## src/rtl/alu_seq_exec.sv

```systemverilog
// alu_seq_exec: EX-stage ALU with single-cycle add/sub/logic ops and an iterative 1-bit-per-cycle shifter
module alu_seq_exec #(
   parameter int WIDTH = 16,
   parameter int SHW   = 4
) (
   input  logic             clk,
   input  logic             rst,
   input  logic             start,
   input  logic [3:0]       aluControl,
   input  logic [WIDTH-1:0] opA,
   input  logic [WIDTH-1:0] opB,
   output logic             busy,
   output logic             done,
   output logic [WIDTH-1:0] result,
   output logic             zero,
   output logic             overflow
);
   typedef enum logic [1:0] {IDLE, SHIFT, DONE} state_t;

   localparam int M = WIDTH - 1;

   state_t           state_q, state_d;
   logic [3:0]       ctrl_q, ctrl_d;
   logic [WIDTH-1:0] work_q, work_d;
   logic [SHW-1:0]   cnt_q, cnt_d;
   logic [WIDTH-1:0] result_q, result_d;
   logic             zero_q, zero_d;
   logic             ovf_q, ovf_d;

   logic [WIDTH-1:0] sum, diff, alu_res, step;
   logic             add_ovf, sub_ovf, alu_ovf, is_shift;

   // single-cycle datapath on the live operands; subtract overflow uses the sign of B before negation
   always_comb begin
      sum      = opA + opB;
      diff     = opA - opB;
      add_ovf  = (opA[M] == opB[M]) && (sum[M] != opA[M]);
      sub_ovf  = (opA[M] != opB[M]) && (diff[M] != opA[M]);
      is_shift = (aluControl == 4'd6) || (aluControl == 4'd7) || (aluControl == 4'd8);
      alu_res  = (aluControl <= 4'd1) ? sum :
                 (aluControl == 4'd2) ? diff :
                 (aluControl == 4'd3) ? (opA & opB) :
                 (aluControl == 4'd4) ? (opA | opB) :
                 (aluControl == 4'd5) ? (opA ^ opB) : opA;
      alu_ovf  = (aluControl <= 4'd1) ? add_ovf :
                 (aluControl == 4'd2) ? sub_ovf : 1'b0;
   end

   // one-bit shift of the working register in the direction of the captured opcode
   always_comb begin
      step = (ctrl_q == 4'd7) ? {work_q[M-1:0], 1'b0} :
             (ctrl_q == 4'd8) ? {work_q[M], work_q[M:1]} :
                                {1'b0, work_q[M:1]};
   end

   // next-state logic; result and flags change only on entry to DONE
   always_comb begin
      state_d  = state_q;
      ctrl_d   = ctrl_q;
      work_d   = work_q;
      cnt_d    = cnt_q;
      result_d = result_q;
      zero_d   = zero_q;
      ovf_d    = ovf_q;
      case (state_q)
         IDLE: begin
            if (start && is_shift) begin
               ctrl_d = aluControl;
               work_d = opA;
               cnt_d  = opB[SHW-1:0];
               if (opB[SHW-1:0] == '0) begin
                  result_d = opA;
                  zero_d   = ~|opA;
                  ovf_d    = 1'b0;
                  state_d  = DONE;
               end else begin
                  state_d = SHIFT;
               end
            end else if (start) begin
               result_d = alu_res;
               zero_d   = ~|alu_res;
               ovf_d    = alu_ovf;
               state_d  = DONE;
            end
         end
         SHIFT: begin
            work_d = step;
            cnt_d  = cnt_q - SHW'(1);
            if (cnt_q == SHW'(1)) begin
               result_d = step;
               zero_d   = ~|step;
               ovf_d    = 1'b0;
               state_d  = DONE;
            end
         end
         DONE:    state_d = IDLE;
         default: state_d = IDLE;
      endcase
   end

   // state and datapath registers; reset discards any operation in flight
   always_ff @(posedge clk) begin
      if (rst) begin
         state_q  <= IDLE;
         ctrl_q   <= '0;
         work_q   <= '0;
         cnt_q    <= '0;
         result_q <= '0;
         zero_q   <= 1'b0;
         ovf_q    <= 1'b0;
      end else begin
         state_q  <= state_d;
         ctrl_q   <= ctrl_d;
         work_q   <= work_d;
         cnt_q    <= cnt_d;
         result_q <= result_d;
         zero_q   <= zero_d;
         ovf_q    <= ovf_d;
      end
   end

   assign busy     = (state_q == SHIFT);
   assign done     = (state_q == DONE);
   assign result   = result_q;
   assign zero     = zero_q;
   assign overflow = ovf_q;
endmodule
```

## config.mk

```make
export PLATFORM = ihp-sg13g2
export DESIGN_NAME = alu_seq_exec
export DESIGN_NICKNAME = d
export VERILOG_FILES = /design/src/rtl/alu_seq_exec.sv
export SDC_FILE = /design/constraint.sdc
export NUM_CORES = 1
export LEC_CHECK = 0
export ABC_AREA = 1
export BUFFER_PORTS_ARGS = -buffer_cell sg13g2_buf_2
export CORE_AREA = 20 20 139 142
export CTS_CLUSTER_DIAMETER = 200
export CTS_CLUSTER_SIZE = 6
export DETAILED_ROUTE_END_ITERATION = 6
export DIE_AREA = 0 0 159 162
export PLACE_DENSITY_LB_ADDON = 0.1
export SYNTH_ARGS = -nofsm -noshare
export SYNTH_HDL_FRONTEND = slang
export SYNTH_SLANG_ARGS = --single-unit
export TNS_END_PERCENT = 30
```

## constraint.sdc

```tcl
create_clock -name clk -period 2.6 [get_ports clk]
set_clock_uncertainty 0.1 [all_clocks]
set_input_delay 0.52 -clock clk [delete_from_list [all_inputs] [get_ports clk]]
set_output_delay 0.52 -clock clk [all_outputs]
set_load 0.02 [all_outputs]
```

* Word-level counts from Yosys, hierarchy flattened *
Index checks and enable logic that the tools add are counted.

word-level totals
  ROM bits = 0
  output and inout bits = 20
  word-level logic and storage cells = 85
  register bits = 44
  memory bits (writable) = 0
  input bits = 39
  latch bits = 0
  memories = 0

operators by class
  reductions and logical operators = 18
  bitwise gates (word level) = 3
  magnitude comparators = 1
  $mul = 0
  div/mod/pow operators = 0
  shift-type cells = 0
  eq/ne operators = 20
  multiplexer cells = 33
  add/sub/neg operators = 3

operator list
  operator                                             count
  2-to-1 mux 16 bit                                    12
  case mux 16 bit (2 select lines)                     2
  OR reduction 16 bit                                  3
  equality test 4 x 3 -> 1 bit, second input constant  5
  adder 16 bit                                         1
  bitwise AND 16 bit                                   1
  OR 16 bit                                            1
  subtractor 16 bit                                    1
  bitwise XOR 16 bit                                   1
  2-to-1 mux 1 bit                                     10
  equality test 4 x 2 -> 1 bit, second input constant  2
  equality test 4 bit, second input constant           2
  2-to-1 mux 2 bit                                     4
  case mux 4 bit (2 select lines)                      1
  inequality test 3 bit, second input constant         2
  AND reduction 2 bit                                  3
  equality test 4 x 1 -> 1 bit, second input constant  1
  <= comparator 4 x 1 -> 1 bit, second input constant  1
  logical NOT 4 bit                                    1
  2-to-1 mux 4 bit                                     1
  case mux 1 bit (2 select lines)                      2
  case mux 2 bit (2 select lines)                      1
  AND reduction 4 bit                                  1
  subtractor 4 x 1 -> 4 bit, second input constant     1
  other kinds (11)                                     18

* Depth between registers and ports, before layout *
Gate-level depths: netlist of run 1.

  depth after elaboration = 11
  depth in mapped cells = 31
  depth with buffers taken out = 31

* Worst setup path before layout of run 1 *
Ideal clock, no wire load.

  kind = in2reg
  start point = input port opA[1]
  end point = register zero_q, in the netlist zero
  path slack = 202 ps
  data required time = 2,378 ps
  library setup time = 122 ps
  stages on the path = 23
  data arrival time = 2,176 ps
  path buffers = 1
  cells stage by stage = buf_8 > xor2_1 > nand2_2 > nand2_2 > a21o_2 > a21oi_2 > a21oi_2 > nand2_2 > nand3_1 > nand3_1 > nand3_1 > nand2_2 > o21ai_1 > nand3_1 > nand2b_2 > nand3b_1 > nand2_1 > nand2_2 > nand2_1 > nand2_1 > nor2_1 > nand2_2 > a21oi_2

between the ends
  word-level cells in the longest chain between the ends = 11
  elaborated cells between the ends (all ways) = 18
  classes of those cells = add/sub: 2; mux: 9; bitwise: 3; reduce/logical: 4

ends and longest elaborated chain
  item                                                                       RTL line  text
  from (decl)                                                                10        input logic [WIDTH-1:0] opA,
  parallel branches: the longest is 9 deep, another holds subtractor 16 bit  --
  2-to-1 mux 1 bit (*)                                                       67        if (start && is_shift) begin
  case mux 1 bit (2 select lines) (*)                                        65        case (state_q)
  to (signal assigned)                                                       117       zero_q <= zero_d;
  to (decl)                                                                  27        logic zero_q, zero_d;

Mark *: on every way between the ends. The select of a mux whose other input is x is not followed.
A chain may end at the register's enable or synchronous reset.

* Final worst setup path of run 1 *
  start point = input port aluControl[2]
  end point = register zero_q, in the netlist zero

between the ends
  word-level cells in the longest chain between the ends = 11
  elaborated cells between the ends (all ways) = 24
  classes of those cells = order compare: 1; eq/ne: 9; mux: 8; reduce/logical: 6

ends and longest elaborated chain
  item                             RTL line  text
  from (decl)                      9         input logic [3:0] aluControl,
  equality test 4 x 3 -> 1 bit     44        (aluControl == 4'd5) ? (opA ^ opB) : opA;
  2-to-1 mux 16 bit                44
  2-to-1 mux 16 bit                43        (aluControl == 4'd4) ? (opA | opB) :
  2-to-1 mux 16 bit                42        (aluControl == 4'd3) ? (opA & opB) :
  2-to-1 mux 16 bit                41        (aluControl == 4'd2) ? diff :
  2-to-1 mux 16 bit                40        alu_res = (aluControl <= 4'd1) ? sum :
  OR reduction 16 bit              81        zero_d = ~|alu_res;
  logical NOT 1 bit                81
  2-to-1 mux 1 bit                 79        end else if (start) begin
  2-to-1 mux 1 bit                 67
  case mux 1 bit (2 select lines)  65

Several ways; a longest one is shown, not always the timed one. The select of a mux whose other input is x is not followed.

==> results of run 1 <==
==> through the flow <==
step | cell area (sq um) | hold WS, ns | std cells | setup TNS (ns)
6_report | 8830 | 0.213 | 824 | 0
5_1_grt | 8830 | 0.234 | 824 | -0.0214
4_1_cts | 8740 | 0.213 | 816 | 0
3_5_place_dp | 8580 | 0.200 | 803 | -0.316
3_3_place_gp | 8580 | 0.193 | 803 | -0.126
2_1_floorplan | 7650 | 0.177 | 684 | 0
==> sequential cells by signal, summed over array words and instances, names as in the netlist <==
signal / flops
state_q: 2
zero: 1
ctrl_q: 4
result: 16
work_q: 16
overflow: 1
cnt_q: 4
==> critical path, stage by stage <==
cell and delay (ns):
buf_2 0.10, nor2b_1 0.12, nand2_1 0.09, nor2_1 0.11
buf_2 0.14, a221oi_1 0.08, o21ai_1 0.12, nand3b_1 0.15
nor3_2 0.12, nand2_1 0.08, nor4_1 0.14, and2_1 0.13
nand3b_1 0.10, a21oi_1 0.08, nand2_1 0.06, nor2_1 0.06
nand2_1 0.07, nor2_1 0.09, nand2_2 0.07, a21oi_2 0.05
==> worst max-delay path by stage <==
stage / start / end / cells after the start
after detailed placement: aluControl[2] / zero / 20
final: aluControl[2] / zero / 20
after floorplan: opA[1] / zero / 23
after global routing: opA[1] / result[15] / 29
after CTS: aluControl[2] / zero / 20
after global placement: aluControl[2] / zero / 20
==> placed cells by master (no fill, tap or decap), types with 31 or more instances in the layout <==
master	synthesis	routed
nor2_1	103	101
inv_1	70	73
nand3_1	46	46
dfrbpq_1	44	44
buf_2	2	58
a21oi_1	57	57
tiehi	1	44
nand2_1	84	84
o21ai_1	51	51
buf_1	23	95
nand2_2	31	31
==> area by class of cell <==
type	count	area, sq um
clock inverters	4	21.8
repair buffers	155	1250
clock buffers	9	131
flip-flops and latches	44	2160
tie cells	44	319
multi-input cells	496	4550
inverters	72	401
fillers	842	5060
==> timing repair <==
item | in CTS | in global routing
setup endpoints to repair | 0 | 4
resized for setup | 0 | 7
setup buffers | 0 | 8
==> cell families after synthesis <==
family / Yosys count / synth area share
AO/OA/AOI/OAI: 152 / 0.214
XOR/XNOR: 13 / 0.0257
buffers and inverters: 100 / 0.0863
flip-flops: 44 / 0.294
other: 1 / 0.000990
AND/OR/NAND/NOR: 331 / 0.379
==> power groups by stage <==
stage | sequential, mW | clock [mW] | combinational (mW)
after detailed placement | 1.11 | 0 | 0.644
after global routing | 1.11 | 0.320 | 0.733
after CTS | 1.10 | 0.295 | 0.647
final | 1.10 | 0.288 | 0.657
after global placement | 1.11 | 0 | 0.629
after floorplan | 1.14 | 0 | 0.376
==> routing by layer <==
| metal | global-route usage | vias to the layer above | part of all wire |
|---|---|---|---|
| Metal1 | - | 2504 | - |
| Metal2 | 0.251 | 2236 | 0.50 |
| Metal3 | 0.154 | 184 | 0.44 |
| Metal4 | 0.000894 | 5 | 0.057 |
| Metal5 | 0 | - | 0.0029 |
==> impl_metrics.toml, run 1 <==
[run_status]
status = "complete, no violations"

[setup_path]
cp_data_arrival_time_ns = 2.49
path_class = "input port to flip-flop"
reg2reg_slack_ns = 0.74
cp_max_fo = 6
timing.rr.start = "state_q[1]"
timing.rr.end = "result[13]"
cp-start-kind = "input port"
reg2regPathDepth = 11
cp.required_ns = 2.61
cp-end-kind = "flip-flop"

[global_route]
grt_pass1_vias = 4740
grt_pass1_wl_um = 29500
overflow = 0
grt_max_degree = 9
antenna_found_initial = 0
grt_use_total = 0.0982

[floorplan]
die_area_sq_mm = 0.0258
core-area_sq_mm = 0.0139
initial_core_util = 0.528
die_x_um = 159
row_count = 31
ios = 59
die_h_um = 162
nWellTaps = 0

[route]
drt_iter0_markers = 317
wl_metal4_um = 1050
ant_nets = 0
totalWireLength_um = 18400
firstDrtPassIters = 5
dr_total_vias = 4929
routedWlPerCell_um = 22.3
wl_metal3_um = 8110
wl_metal2_um = 9200
drc_errors = 0
viasPerCell = 5.98

[clocking]
cts.sinks = 44
root_buffer = "buf_4"
cts-buffers-inserted = 9
h-tree-depth = 3
clk_path_buf_depth = 2
cts_tree = "built"
cts.reportedPaths.clkPinSlew_ns = 0.05
clock_latency_ns = 0.23
ctsHoldBuffers = 0

[synthesis]
synth_top_cell_by_area = "dfrbpq_1"
synthTopCellsByCount = "nor2_1, nand2_1, inv_1, a21oi_1, o21ai_1"
yosysWarnings = 1
seq_area_frac_synth = 0.294
synth_most_common_cell = "nor2_1"
synth-seq-cells = 44
syn_area_per_cell_sq_um = 11.4
netlist_area_sq_mm = 0.00733
ys_types = 31
synth_ff_type = "dfrbpq_1"
synthCells = 641
synthTopCellsByArea = "dfrbpq_1, nor2_1, nand2_1"
synth_top_area_frac = 0.294

[sta]
worstMarginPinSlew_ns = 0.300
fmaxAchievable_mhz = 404
report.final.slew_viol_count = 0
period_minus_slack_ns = 2.48
fin_ws_ns = 0.124
fin_crit_sh = 0.952
hold_viol_final = 0
slew_headroom = 0.880
setup_violations = 0
drv_fanout = 0

[power_and_ir_drop]
p_per_area_mw_per_mm2 = 232
switching_share = 0.301
comb_power_share = 0.321
p_leak_nw = 339
pwr-share-seq = 0.538
share_clk_of_total_power = 0.141
ir_drop_mv = 2.31
p_int_mw = 1.43
p_sw_mw = 0.617
power.total_mw = 2.05

[layout]
drive_gt1_frac = 0.140
diodes = 0
finish.utilization = 0.636
syn_to_final_growth_pct = 20.5
finalNetCount = 861

[placement]
dp_slack_ns = -0.124
io_buffers = 58
dp_hpwl_um = 15400
gp_congestion = 0.507

[worst_hold_path]
hold_path.class = "flip-flop to flip-flop"
hp-start = "ctrl_q[2]"
worstHoldPathCells = 2
hold_end = "ctrl_q[2]"

[run]
max-cap-violations = 0
Power figures use the tool's default switching activity.
==> inputs of run 2 (changes only) <==
- ABC_AREA: 1 -> unset
- CORE_AREA: 20 20 139 142 -> 20 20 153 156
- DIE_AREA: 0 0 159 162 -> 0 0 173 176
==> run 2 against run 1 <==
  * Combinational power shrank 20%
  * Utilization shrank 6.1 points
  * Total power shrank 12%
==> impl_metrics.toml, run 2 <==
[route]
ant_nets = 0
viasPerCell = 6.56
wl_metal3_um = 10000
dr_total_vias = 5890
firstDrtPassIters = 4
wl_metal4_um = 1300
drc_errors = 0
drt_iter0_markers = 416
totalWireLength_um = 23100
wl_metal2_um = 11700
routedWlPerCell_um = 25.7

[setup_path]
reg2regPathDepth = 11
timing.rr.end = "result[4]"
cp-end-kind = "flip-flop"
cp_cell_sequence = "buf_2 -> buf_1 -> nor2b_1 -> a221oi_1 -> nor4_1 -> nor4_2 -> o21ai_1 -> a221oi_1 -> nor4_2 -> a21oi_1 -> nand4_1 -> o21ai_1"
cp_slowest_cell = "a221oi_1"
timing.rr.start = "cnt_q[0]"
cp_data_arrival_time_ns = 2.38
crit_family = "compound AO/OA/AOI/OAI gates"
worstSetupStartpoint = "opA[0]"
reg2reg_slack_ns = 0.89
cp.required_ns = 2.61
cp-endpoint = "zero"
crit_buf_inv = 2
cp-start-kind = "input port"
cp_max_fo = 8
path_class = "input port to flip-flop"
cp_slowest_stage_delay_ns = 0.30
cp.depth = 12

[sta]
setup_violations = 0
fmaxAchievable_mhz = 422
worstMarginPinSlew_ns = 0.403
rsz0062_at_grt = "false"
drv_fanout = 0
period_minus_slack_ns = 2.37
report.final.slew_viol_count = 0
fin_crit_sh = 0.912
slew_headroom = 0.839
fin_ws_ns = 0.228
tns_ns = 0
hold_viol_final = 0

[layout]
mostFrequentLayoutCells = "nand2_1, a21oi_1, buf_1, o21ai_1, nor2_1"
layout_commonest_cell = "nand2_1"
finish.utilization = 0.574
drive_gt1_frac = 0.0891
syn_to_final_growth_pct = 9.12
diodes = 0
finalNetCount = 935
fin_area_sq_mm = 0.0101
fillCellCount = 1034

[clocking]
root_buffer = "buf_4"
cts.reportedPaths.clkPinSlew_ns = 0.05
cts_setup_buffers = 0
cts.sinks = 44
cts-buffers-inserted = 9
clk_path_buf_depth = 2
clock_latency_ns = 0.24
cts_resized = 0
h-tree-depth = 3
cts_tree = "built"
ctsHoldBuffers = 0

[synthesis]
synth_ff_type = "dfrbpq_1"
synthCells = 772
yosysWarnings = 1
synth_top_area_frac = 0.234
seq_area_frac_synth = 0.234
synth_most_common_cell = "nand2_1"
syn_area_per_cell_sq_um = 12.0
synthTopCellsByCount = "nand2_1, a21oi_1, o21ai_1, nor2_1, dfrbpq_1"
synth_top_cell_by_area = "dfrbpq_1"
ys_types = 38
netlist_area_sq_mm = 0.00923
synthTopCellsByArea = "dfrbpq_1, a21oi_1, o21ai_1"
synth-seq-cells = 44

[global_route]
antenna_found_initial = 0
grt_use_total = 0.103
grt_pass1_wl_um = 37100
grt_pass1_vias = 5812
grt_max_degree = 9
overflow = 0

[placement]
gp_congestion = 0.502
io_buffers = 58
dp_slack_ns = 0.0365
dp_hpwl_um = 18900
dpl_cell_area_sq_mm = 0.00992

[power_and_ir_drop]
p_leak_nw = 501
ir_drop_mv = 3.73
power.total_mw = 1.81
p_per_area_mw_per_mm2 = 179

[worst_hold_path]
hold_path.class = "flip-flop to flip-flop"

[floorplan]
die_x_um = 173
core-area_sq_mm = 0.0175
ios = 59
nWellTaps = 0
row_count = 35
die_area_sq_mm = 0.0304
die_h_um = 176
initial_core_util = 0.526

[run_status]
status = "complete, no violations"

[run]
max-cap-violations = 0
run 2: cell count changes in the layout (fill, tap and decap cells not counted), sizes merged, moves of 13 or more:
| cell | change |
|---|---|
| o21ai | +27 |
| nand3 | -20 |
| a22oi | +20 |
| mux2 | +29 |
| buf | -13 |
| inv | -28 |
| nor2 | -31 |
| a21oi | +22 |
| nand2 | -23 |
run 2: per-layer routing:
layer,GRT usage,up-vias,part of all wire
Metal5,0,-,0.0021
Metal4,0.00331,8,0.056
Metal3,0.156,242,0.43
Metal2,0.268,2717,0.51
Metal1,-,2923,-
run 2: worst min-delay path by stage:
stage | startpoint | endpoint | cells after the start
2_1_floorplan | ctrl_q[3] | ctrl_q[3] | 2
3_3_place_gp | result[0] | result[0] | 2
3_5_place_dp | result[7] | result[7] | 2
4_1_cts | result[7] | result[7] | 2
5_1_grt | result[12] | result[12] | 2
6_report | result[7] | result[7] | 2
run 2: worst reg2reg max path, delay by kind of cell, from the launching register on:
family,cells,stage delay (ns)
AOI/OAI and AO/OA,3,0.21
buffers and inverters,4,0.57
DFF,1,0.19
and+or+nand+nor,4,0.50
run 2: kinds of logic (layout without fill, tap and decap cells):
kind of cell           Yosys count  in the layout  synth area share
AO/OA/AOI/OAI                  228            228             0.250
multiplexers                    29             29            0.0570
AND/OR/NAND/NOR                326            326             0.305
other                            1             44          0.000787
flip-flops                      44             44             0.234
buffers and inverters          116            199             0.110
XOR/XNOR                        28             28            0.0441
run 2: final cells by class:
class,instances,area (sq um),area share
inverters,44,241,0.0240
tie cells,44,319,0.0317
clock inverters,4,21.8,0.00216
multi-input cells,611,6050,0.601
flip-flops and latches,44,2160,0.214
clock buffers,9,131,0.0130
repair buffers,142,1150,0.114
run 2: power breakdown:
part | switching, mW | internal (mW)
clock | 0.162 | 0.132
combinational | 0.327 | 0.200
sequential | 0.0193 | 0.967
total | 0.508 | 1.30
run 2: through the flow:
stage | instances | hold WS, ns
2_1_floorplan | 815 | 0.188
3_3_place_gp | 885 | 0.183
3_5_place_dp | 885 | 0.186
4_1_cts | 898 | 0.199
5_1_grt | 898 | 0.220
6_report | 898 | 0.195
==> inputs of run 3 (changes only) <==
- CORE_AREA: 20 20 153 156 -> 18 18 151 154
- DIE_AREA: 0 0 173 176 -> 0 0 169 172
==> run 3 against run 2 <==
  * Setup slack worse by 0.014 ns
  * Die area fell by 4.5%
  * Clock power decreased by 2%
  * Total power down 0.71%
  * Final cell count shrank 0.67%
  * Count of clock-buffer cells in the layout did not move
  * Worst hold slack about the same
  * Combinational power shrank 2%
  * Critical path type unchanged
==> impl_metrics.toml, run 3 (synthesis gave the netlist of run 2 again) <==
[route]
ant_nets = 0
dr_total_vias = 5766
viasPerCell = 6.46
totalWireLength_um = 22500
firstDrtPassIters = 5
drc_errors = 0
routedWlPerCell_um = 25.2
drt_iter0_markers = 503

[run_status]
status = "complete, no violations"

[global_route]
grt_max_degree = 9
antenna_found_initial = 0
grt_use_total = 0.106
overflow = 0
grt_pass1_vias = 5622
grt_pass1_wl_um = 36200

[floorplan]
die_h_um = 172
row_count = 35
initial_core_util = 0.526
die_x_um = 169
die_area_sq_mm = 0.0291
core-area_sq_mm = 0.0175
ios = 59
nWellTaps = 0

[setup_path]
cp_slowest_stage_delay_ns = 0.30
cp_data_arrival_time_ns = 2.38
cp-end-kind = "flip-flop"
cp_cell_sequence = "buf_2 -> buf_1 -> nand2b_1 -> nand3_1 -> nand4_1 -> nand4_1 -> nor4_2 -> a221oi_1 -> or4_1 -> nand3_1 -> nand3_1 -> nand2b_1 -> a221oi_1"
cp_slowest_cell = "nor4_2"
cp.required_ns = 2.59
cp_max_fo = 6
path_class = "input port to flip-flop"
crit_top_cell = "nand3_1"
cp-start-kind = "input port"

[run]
max-cap-violations = 0

[clocking]
root_buffer = "buf_4"
ctsHoldBuffers = 0
cts.sinks = 44
h-tree-depth = 3
cts-buffers-inserted = 9
clk_path_buf_depth = 2
clock_latency_ns = 0.23
cts_tree = "built"
cts_resized = 0
cts.reportedPaths.clkPinSlew_ns = 0.05
cts_setup_buffers = 0

[sta]
report.final.slew_viol_count = 0
hold_viol_final = 0
period_minus_slack_ns = 2.39
rsz0062_at_grt = "false"
worstMarginPinSlew_ns = 0.452
drv_fanout = 0
fmaxAchievable_mhz = 419
slew_headroom = 0.820
setup_violations = 0
fin_crit_sh = 0.918
tns_ns = 0
hold_ws_ns = 0.195
fin_ws_ns = 0.214

[placement]
dp_hpwl_um = 18400
gp_congestion = 0.529
post-place-cells = 879
dpl_cell_area_sq_mm = 0.00987
dp_slack_ns = -0.0447
io_buffers = 58

[layout]
layout_commonest_cell = "nand2_1"
drive_gt1_frac = 0.0919
mostFrequentLayoutCells = "nand2_1, a21oi_1, o21ai_1, nor2_1, buf_1"
fin_area_sq_mm = 0.0100
diodes = 0
finalNetCount = 929
finish.utilization = 0.573
syn_to_final_growth_pct = 8.83
finalNonFillerCells = 892

[power_and_ir_drop]
p_per_area_mw_per_mm2 = 179
ir_drop_mv = 2.83
power.total_mw = 1.79
p_leak_nw = 493

[worst_hold_path]
hold_path.class = "flip-flop to flip-flop"
run 3: cell types whose count changed in the layout (fill, tap and decap cells not counted), sizes merged:
cell,delta
buf,-6
run 3: final timing paths:
| kind | start | end | slack, ns | cells after the start |
|---|---|---|---|---|
| max | opB[7] | result[14] | 0.21 | 13 |
| min | result[9] | result[9] | 0.20 | 2 |
| max reg2reg | ctrl_q[3] | zero | 0.80 | 9 |
| min reg2reg | result[9] | result[9] | 0.20 | 2 |
run 3: cell type report:
type                    instances  area, sq um
fillers                      1094         7490
multi-input cells             611         6070
flip-flops and latches         44         2160
repair buffers                136         1100
tie cells                      44          319
inverters                      44          241
clock buffers                   9          131
clock inverters                 4         21.8
run 3: metal layers:
metal / track usage / routed length (um) / vias to the layer above
Metal5: 0 / 0 / -
Metal4: 0.00354 / 1180 / 0
Metal3: 0.155 / 9570 / 231
Metal2: 0.282 / 11700 / 2625
Metal1: - / - / 2910
run 3: critical path: cells and delay by family:
family	cells	cell delay [ns]
AND/OR/NAND/NOR	9	1.34
buffers and inverters	2	0.22
AO/OA/AOI/OAI	2	0.30
run 3: report_power, final:
group	total, mW	internal [mW]	switching (mW)
clock network	0.289	0.132	0.157
registers	0.986	0.967	0.0193
logic	0.519	0.197	0.322
